## config.mk

```make
export PLATFORM = asap7
export DESIGN_NAME = occupancy_tracker
export DESIGN_NICKNAME = d
export VERILOG_FILES = /design/src/rtl/estacionamento_pkg.sv /design/src/rtl/zone_counter.sv /design/src/rtl/occupancy_tracker.sv
export SDC_FILE = /design/constraint.sdc
export NUM_CORES = 1
export LEC_CHECK = 0
export ABC_AREA = 1
export BUFFER_PORTS_ARGS = -buffer_cell BUFx4_ASAP7_75t_R
export CORE_ASPECT_RATIO = 1.4
export CORE_MARGIN = 3
export CORE_UTILIZATION = 40
export CORNER = TC
export CTS_CLUSTER_SIZE = 24
export DETAILED_ROUTE_END_ITERATION = 8
export HOLD_SLACK_MARGIN = 15.0
export MAX_ROUTING_LAYER = M5
export SLEW_MARGIN = 20
export SYNTH_ARGS = -nofsm -noshare
export SYNTH_HDL_FRONTEND = slang
export SYNTH_SLANG_ARGS = --single-unit
```

## constraint.sdc

```tcl
# times in ps, capacitances in fF
create_clock -name clk -period 1470 [get_ports clk]
set_input_delay 441 -clock clk [delete_from_list [all_inputs] [get_ports clk]]
set_output_delay 441 -clock clk [all_outputs]
set_load 1 [all_outputs]
```

## src/rtl/estacionamento_pkg.sv

```systemverilog
// estacionamento_pkg: shared constants, width helper and zone event codes for the occupancy tracker.
package estacionamento_pkg;
    localparam int DEF_ZONES = 4;
    localparam int DEF_CAPACITY = 40;
    localparam int DEF_MARGIN = 2;

    localparam logic [1:0] EV_HOLD = 2'd0;
    localparam logic [1:0] EV_INC  = 2'd1;
    localparam logic [1:0] EV_DEC  = 2'd2;
    localparam logic [1:0] EV_ERR  = 2'd3;

    function automatic int clog2w(input int n);
        return (n <= 2) ? 1 : $clog2(n);
    endfunction
endpackage

```

## src/rtl/zone_counter.sv

```systemverilog
// zone_counter: saturating per-zone vehicle counter with registered flags and error strobes.
module zone_counter
    import estacionamento_pkg::*;
#(
    parameter int CAPACITY = DEF_CAPACITY,
    parameter int ALMOST_FULL_MARGIN = DEF_MARGIN,
    parameter int CNT_W = clog2w(DEF_CAPACITY + 1)
) (
    input  logic             clk,
    input  logic             reset_n,
    input  logic             clear,
    input  logic             entry,
    input  logic             exit,
    output logic [CNT_W-1:0] count,
    output logic [CNT_W-1:0] nxt_count,
    output logic             vazio,
    output logic             cheio,
    output logic             quase_cheio,
    output logic             ovf,
    output logic             udf
);
    localparam logic [CNT_W-1:0] CAP_V = CNT_W'(CAPACITY);
    localparam logic [CNT_W-1:0] TH_V  = CNT_W'(CAPACITY - ALMOST_FULL_MARGIN);

    logic [1:0] ev;

    // saturation is decided on the current count before any add/sub
    always_comb begin
        ev = clear ? EV_HOLD :
             (entry && exit) ? EV_HOLD :
             entry ? ((count == CAP_V) ? EV_ERR : EV_INC) :
             exit ? ((count == '0) ? EV_ERR : EV_DEC) : EV_HOLD;
        nxt_count = clear ? '0 :
                    (ev == EV_INC) ? count + CNT_W'(1) :
                    (ev == EV_DEC) ? count - CNT_W'(1) : count;
        ovf = (ev == EV_ERR) && entry;
        udf = (ev == EV_ERR) && exit;
    end

    always_ff @(posedge clk or negedge reset_n) begin
        if (!reset_n) begin
            count       <= '0;
            vazio       <= 1'b1;
            cheio       <= 1'b0;
            quase_cheio <= 1'b0;
        end else begin
            count       <= nxt_count;
            vazio       <= nxt_count == '0;
            cheio       <= nxt_count == CAP_V;
            quase_cheio <= nxt_count >= TH_V;
        end
    end
endmodule

```

## src/rtl/occupancy_tracker.sv

```systemverilog
// occupancy_tracker: multi-zone parking occupancy with lot totals and sticky error flags.
module occupancy_tracker
    import estacionamento_pkg::*;
#(
    parameter int NUM_ZONES = DEF_ZONES,
    parameter int CAPACITY = DEF_CAPACITY,
    parameter int ALMOST_FULL_MARGIN = DEF_MARGIN,
    localparam int CNT_W = clog2w(CAPACITY + 1),
    localparam int TOT_W = clog2w(NUM_ZONES * CAPACITY + 1)
) (
    input  logic                       clk,
    input  logic                       reset_n,
    input  logic                       clear,
    input  logic                       err_clear,
    input  logic [NUM_ZONES-1:0]       entry,
    input  logic [NUM_ZONES-1:0]       exit,
    output logic [NUM_ZONES*CNT_W-1:0] occupancy,
    output logic [TOT_W-1:0]           total,
    output logic [NUM_ZONES-1:0]       vazio,
    output logic [NUM_ZONES-1:0]       cheio,
    output logic [NUM_ZONES-1:0]       quase_cheio,
    output logic                       lot_full,
    output logic                       lot_empty,
    output logic                       err_overflow,
    output logic                       err_underflow
);
    localparam logic [TOT_W-1:0] TOT_MAX = TOT_W'(NUM_ZONES * CAPACITY);

    logic [NUM_ZONES*CNT_W-1:0] nxt;
    logic [NUM_ZONES-1:0]       ovf;
    logic [NUM_ZONES-1:0]       udf;
    logic [TOT_W-1:0]           total_nxt;

    for (genvar z = 0; z < NUM_ZONES; z++) begin : g_zone
        zone_counter #(
            .CAPACITY(CAPACITY),
            .ALMOST_FULL_MARGIN(ALMOST_FULL_MARGIN),
            .CNT_W(CNT_W)
        ) u_zone (
            .clk(clk),
            .reset_n(reset_n),
            .clear(clear),
            .entry(entry[z]),
            .exit(exit[z]),
            .count(occupancy[z*CNT_W +: CNT_W]),
            .nxt_count(nxt[z*CNT_W +: CNT_W]),
            .vazio(vazio[z]),
            .cheio(cheio[z]),
            .quase_cheio(quase_cheio[z]),
            .ovf(ovf[z]),
            .udf(udf[z])
        );
    end

    always_comb begin
        total_nxt = '0;
        for (int i = 0; i < NUM_ZONES; i++)
            total_nxt = total_nxt + TOT_W'(nxt[i*CNT_W +: CNT_W]);
    end

    // every zone is capped at CAPACITY, so the sum hits its maximum only when all are full
    always_ff @(posedge clk or negedge reset_n) begin
        if (!reset_n) begin
            total         <= '0;
            lot_full      <= 1'b0;
            lot_empty     <= 1'b1;
            err_overflow  <= 1'b0;
            err_underflow <= 1'b0;
        end else begin
            total         <= total_nxt;
            lot_full      <= total_nxt == TOT_MAX;
            lot_empty     <= total_nxt == '0;
            err_overflow  <= (err_overflow & ~err_clear) | (|ovf);
            err_underflow <= (err_underflow & ~err_clear) | (|udf);
        end
    end
endmodule

```

==> Word level (Yosys, flattened, before mapping) <==
Index checks and enable logic that the tools add are counted.
{ "classes": {"addsub": 11, "magnitude_cmp": 4, "n_eq_ne": 21, "n_mux": 36, "n_bitwise": 5, "n_reduce_logical": 23} }
{ "op_table": {"columns": ["op", "count"], "rows": [
  ["$mux 6", 12],
  ["$eq 6x6->1 const B", 8],
  ["$logic_not 6->1", 8],
  ["$mux 2", 20],
  ["$add 6x1->6 const B", 4],
  ["$ge 6x6->1 const B", 4],
  ["$sub 6x1->6 const B", 4],
  ["$eq 2x2->1 const B", 8],
  ["$logic_and 1x1->1", 12],
  ["$add 7x6->8", 1],
  ["$add 8x6->8", 1],
  ["$eq 2x1->1 const B", 4],
  ["$eq 8x8->1 const B", 1],
  ["$logic_not 8->1", 1],
  ["$reduce_or 4->1", 2],
  ["$add 6x6->7", 1],
  ["$mux 1", 4],
  ["$and 1x1->1", 2],
  ["$or 1x1->1", 2],
  ["$not 1->1", 1]
]} }
{ "word_totals": {"register_bits": 48, "in_bits": 12, "out_inout_bits": 48, "word_cells": 121} }

==> Logic depth before layout (Yosys ltp) <==
{ "depth": {"word_depth": 14, "mapped_depth": 24, "mapped_depth_nobuf": 23} }

==> Cells and area by module <==
A second synthesis with hierarchy kept.
{ "unflattened": {"hier_cells": 619, "hier_area_um2": 76.953} }
{ "by_module_without_submodules": {"columns": ["mod", "n_inst", "cells_per_inst", "area_each_um2", "seq_area_each_um2"], "rows": [
  ["zone_counter", 4, 127, 15.513, 3.412],
  ["occupancy_tracker", 1, 111, 14.901, 4.549]
]} }

==> Least setup slack after synthesis <==
No wires, ideal clock.
{ "synth_timing": {"path_type": "input port to flip-flop", "from": "in clear", "to": "reg lot_full", "t_arrival_ps": 1054.8, "setup_slack_ps": 391.7, "cell_stages": 22, "path_buffers": 1, "cell_sequence": "BUFx3 > INVx1 > OA21x2 > AND2x2 > INVx1 > NOR2x2 > OA21x2 > OA21x2 > OAI21x1 > INVx1 > FAx1 > FAx1 > INVx1 > NOR2x1 > FAx1 > INVx1 > AO221x1 > OA21x2 > XNOR2x2 > AND2x2 > NAND2x1 > AOI21x1"} }
{ "synth_via": {"elab_chain_len": 9, "elab_cells_between_ends": 28, "classes_between": "add/sub: 3; eq/ne: 9; mux: 16"} }
{ "synth_lines": {"columns": ["item", "line", "text"], "rows": [
  ["from (decl)", "occupancy_tracker.sv:13", "input logic clear,"],
  ["$mux 2", "zone_counter.sv:29", "ev = clear ? EV_HOLD :"],
  ["$eq 2x2->1", "zone_counter.sv:35", "(ev == EV_DEC) ? count - CNT_W'(1) : count;"],
  ["$mux 6", "zone_counter.sv:35", null],
  ["$mux 6", "zone_counter.sv:34", "(ev == EV_INC) ? count + CNT_W'(1) :"],
  ["$mux 6 *", "zone_counter.sv:33", "nxt_count = clear ? '0 :"],
  ["via g_zone[1].u_zone.nxt_count[1]", "zone_counter.sv:15", "output logic [CNT_W-1:0] nxt_count,"],
  ["$add 6x6->7 *", "occupancy_tracker.sv:58", "total_nxt = total_nxt + TOT_W'(nxt[i*CNT_W +: CNT_W]);"],
  ["$add 7x6->8 *", "occupancy_tracker.sv:58", null],
  ["$add 8x6->8 *", "occupancy_tracker.sv:58", null],
  ["via total_nxt[5]", "occupancy_tracker.sv:32", "logic [TOT_W-1:0] total_nxt;"],
  ["$eq 8x8->1 *", "occupancy_tracker.sv:71", "lot_full <= total_nxt == TOT_MAX;"],
  ["to (signal assigned)", "occupancy_tracker.sv:65", "lot_full <= 1'b0;"],
  ["to (signal assigned)", "occupancy_tracker.sv:71", null],
  ["to (decl)", "occupancy_tracker.sv:22", "output logic lot_full,"]
]} }
Mark *: on every way through the listed nets, which the timed path passes. The rest lies on a longest branch.

==> Worst setup path after layout <==
Same ends and word-level chain as after synthesis.

==> impl_metrics.csv <==
group,metric,value,unit
sta,hold_viol_final,0,
sta,tns,0,ps
clock_tree,cts_resized,0,
worst_hold_path,hp-class,"flip-flop to flip-flop",
worst_setup_path,rr_endpoint,"lot_full",
synthesis,synthTopCellsByCount,"INVx1, NOR2x1, DFFASRHQNx1",
route,dr_wl_m3,712,um
pwr,total_power,0.113,mW
global_route,overflow,0,
global_route,grt_pass1_vias,3859,
synthesis,syn_inst,481,
finish,utilization,48.1,%
pwr,p_leak,54.1,nW
synthesis,ys_seq_area_share,31.2,%
placement,preCtsSetupSlack,226,ps
clock_tree,post-cts-setup-buffer-count,0,
clock_tree,cts_tree,"built",
floorplanning,io_pins,60,
synthesis,synth_top_cell_area_share,31.2,%
floorplanning,initial_core_util,40.9,%
route,ant_nets,0,
clock_tree,hold_buffers,0,
floorplanning,die_area,329,um^2
sta,timing.hold.ws,91.0,ps
worst_setup_path,crit_family,"buffers and inverters",
finish,fill_cells,807,
worst_setup_path,r2r_cells,22,
pwr,p_per_area,1650,nW/um^2
clock_tree,cts_inserted_buffers,5,
pwr,pwr-share-clk,19.3,%
synthesis,netlist_area,58.3,um^2
pwr,p_comb_share,49.0,%
worst_setup_path,slowest_stage,"FAx1",
pwr,power_frac_seq,31.7,%
route,via_per_inst,5.94,
run_status,status,"finished clean",
finish,fin_area,68.5,um^2
sta,tightest_slew,148,ps
clock_tree,clk_path_buf_depth,2,
pwr,p_switching,0.0462,mW
placement,port_buffers,59,
route,vias,4035,
worst_setup_path,rrSetupSlack,668,ps
route,routed_wl,1260,um
finish,regArea,18.2,um^2
placement,placed_cells,672,
worst_setup_path,cp_num_buf_inv,7,
sta,fin_crit_sh,79.9,%
clock_tree,cts_max_level,2,
synthesis,syn_avg_cell_area,0.121,um^2
sta,slew_viol_final,0,
floorplanning,fp-row-count,52,
pwr,p_int,0.0670,mW
sta,layout_setup_ws,295,ps
worst_hold_path,min_to,"g_zone[3].u_zone.count[2]",
synthesis,yosysMostFrequentCell,"INVx1",
finish,area_growth,17.5,%
placement,place.gp.congestion,0.621,
finish,num_antenna_cells,0,
sta,clock_skew,4.55,ps
floorplanning,core,143,um^2
clock_tree,path_clk_slew,27,ps
route,wl_per_cell,1.85,um
synthesis,synth_area_leaders,"DFFASRHQNx1, NOR2x1, INVx1, NAND2x1, XOR2x2",
worst_setup_path,cp-end-kind,"flip-flop",
placement,post_dp_cell_area,67.8,um^2
run,max_cap_violations,0,
floorplanning,die_w,16.2,um
finish,final_cells,679,
worst_hold_path,hold-path-cell-count,2,
global_route,gr-usage-all-layers,6.04,%
route,firstDrtPassIters,4,
finish,fin_nets,599,
route,drc,0,
synthesis,yosysUniqueCellTypes,39,
synthesis,yosys_warnings,1,
sta,relSlewSlack,53.8,%
clock_tree,clockRootBuffer,"BUFx4",
placement,dpl.hpwl,1070,um
worst_setup_path,path_cells,"BUFx4 -> INVx1 -> OA21x2 -> AND2x2 -> INVx1 -> AND3x1 -> INVx3 -> OA21x2 -> OAI21x1 -> INVx1 -> FAx1 -> FAx1 -> INVx1 -> NOR2x1 -> FAx1 -> INVx1 -> AO221x1 -> OA21x2 -> XNOR2x2 -> AND2x2 -> NAND2x1 -> AOI21x1",
clock_tree,clock_latency,59,ps
clock_tree,clock_sinks,48,
synthesis,synth_ff_type,"DFFASRHQNx1",
synthesis,synth_seq_cells,48,
synthesis,synth_area_leader_cell,"DFFASRHQNx1",
sta,rsz0062_at_grt,"false",
route,drt_iter0_drc,34,
worst_setup_path,crit_arrival,1215,ps
worst_setup_path,critPathMaxStageDelay,108,ps
synthesis,async_reset_ff_share,100,%
route,m4_length,101,um
worst_setup_path,cp_max_fo,19,
global_route,grt_pass1_wl,1980,um
sta,setup_violations,0,
sta,fmax,0.851,GHz
pwr,switching_share,40.8,%
worst_setup_path,cp.required,1510,ps
worst_setup_path,r2r_start,"g_zone[1].u_zone.count[1]",
worst_setup_path,cpMostUsedCell,"INVx1",
worst_setup_path,cp-start-kind,"input port",
floorplanning,die_h,20.3,um
finish,drive_gt1_share,28.5,%
sta,period_minus_slack,1175,ps
finish,multi_input_area,33.1,um^2
worst_setup_path,path_class,"input port to flip-flop",
route,m2Wirelength,399,um
global_route,grt_start_max_net_pins,49,
worst_hold_path,worstHoldStart,"g_zone[3].u_zone.count[2]",
pwr,vdd_ir_drop_max,0.000554,V
-- power groups by stage --
stage | registers [mW] | clock network [mW] | logic (mW)
final | 0.0359 | 0.0218 | 0.0554
after global routing | 0.0362 | 0.0234 | 0.0589
after CTS | 0.0360 | 0.0223 | 0.0563
after detailed placement | 0.0368 | 0 | 0.0560
after global placement | 0.0368 | 0 | 0.0557
after floorplan | 0.0362 | 0 | 0.0431
-- state kept, by name, indices dropped and copies added, names as in the netlist --
name,cells
g_zone.u_zone.count,24
g_zone.u_zone.quase_cheio,4
total,8
g_zone.u_zone.vazio,4
lot_empty,1
g_zone.u_zone.cheio,4
err_overflow,1
lot_full,1
err_underflow,1
-- worst min-delay path, cell delays in order (launching register included) --
cell and delay (ps):
DFFASRHQNx1 75, NOR2x1 17, NOR2x1 15
-- cells in the final DEF (no fill, tap or decap), types with 2 or more instances in the layout --
master	netlist	routed
NAND3x1	16	16
OAI21x1	16	16
AOI21x1	17	17
AND3x1	6	6
AND2x2	24	24
OA21x2	13	13
INVx1	96	96
AO221x1	3	3
DFFASRHQNx1	48	48
AO32x1	2	2
FAx1	12	12
AND3x2	2	2
TIEHIx1	1	48
AND2x4	2	2
AO21x1	28	28
XOR2x2	17	17
BUFx4	0	64
AND4x1	2	2
OR3x1	12	12
NOR2x2	7	7
NAND2x1	42	42
INVx4	2	2
INVx2	13	13
OR2x2	4	4
NAND2x2	8	8
AND5x1	2	2
XNOR2x2	2	2
NOR2x1	56	56
-- routing by layer --
metal | GRT usage [%] | vias up | part of all wire (%)
M3 | 11.2 | 160 | 57
M5 | 1.15 | 0 | 3.3
M7 | - | - | 0
M2 | 8.12 | 2261 | 32
M1 | - | 1569 | -
M4 | 1.73 | 45 | 8.0
M6 | - | 0 | 0
-- area by class of cell --
class / count / share of cell area, %
sequential: 48 / 26.5
timing repair buffer: 59 / 8.79
tie: 48 / 3.06
multi-input combinational: 300 / 48.3
tap: 104 / 4.42
inverter: 113 / 7.74
clock buffer: 7 / 1.15
-- kinds of logic (layout without fill, tap and decap cells) --
family | Yosys count | count (layout) | share of synthesized area (%)
AOI/OAI and AO/OA | 83 | 83 | 15.2
other | 1 | 48 | 0.0750
DFF | 48 | 48 | 31.2
and+or+nand+nor | 185 | 185 | 31.8
xor gates and xnor gates | 20 | 20 | 5.52
adders and majority gates | 12 | 12 | 4.20
buffers and inverters | 132 | 179 | 12.0
-- how the worst max path moves through the flow --
stage          start        to  slack (ps)  cells past startpoint
3_3_place_gp   clear  lot_full         248                     22
5_1_grt        clear  lot_full         258                     22
2_1_floorplan  clear  lot_full         392                     22
4_1_cts        clear  lot_full         292                     22
3_5_place_dp   clear  lot_full         226                     22
6_report       clear  lot_full         295                     22
No activity file was read; power rests on OpenSTA's default activity.
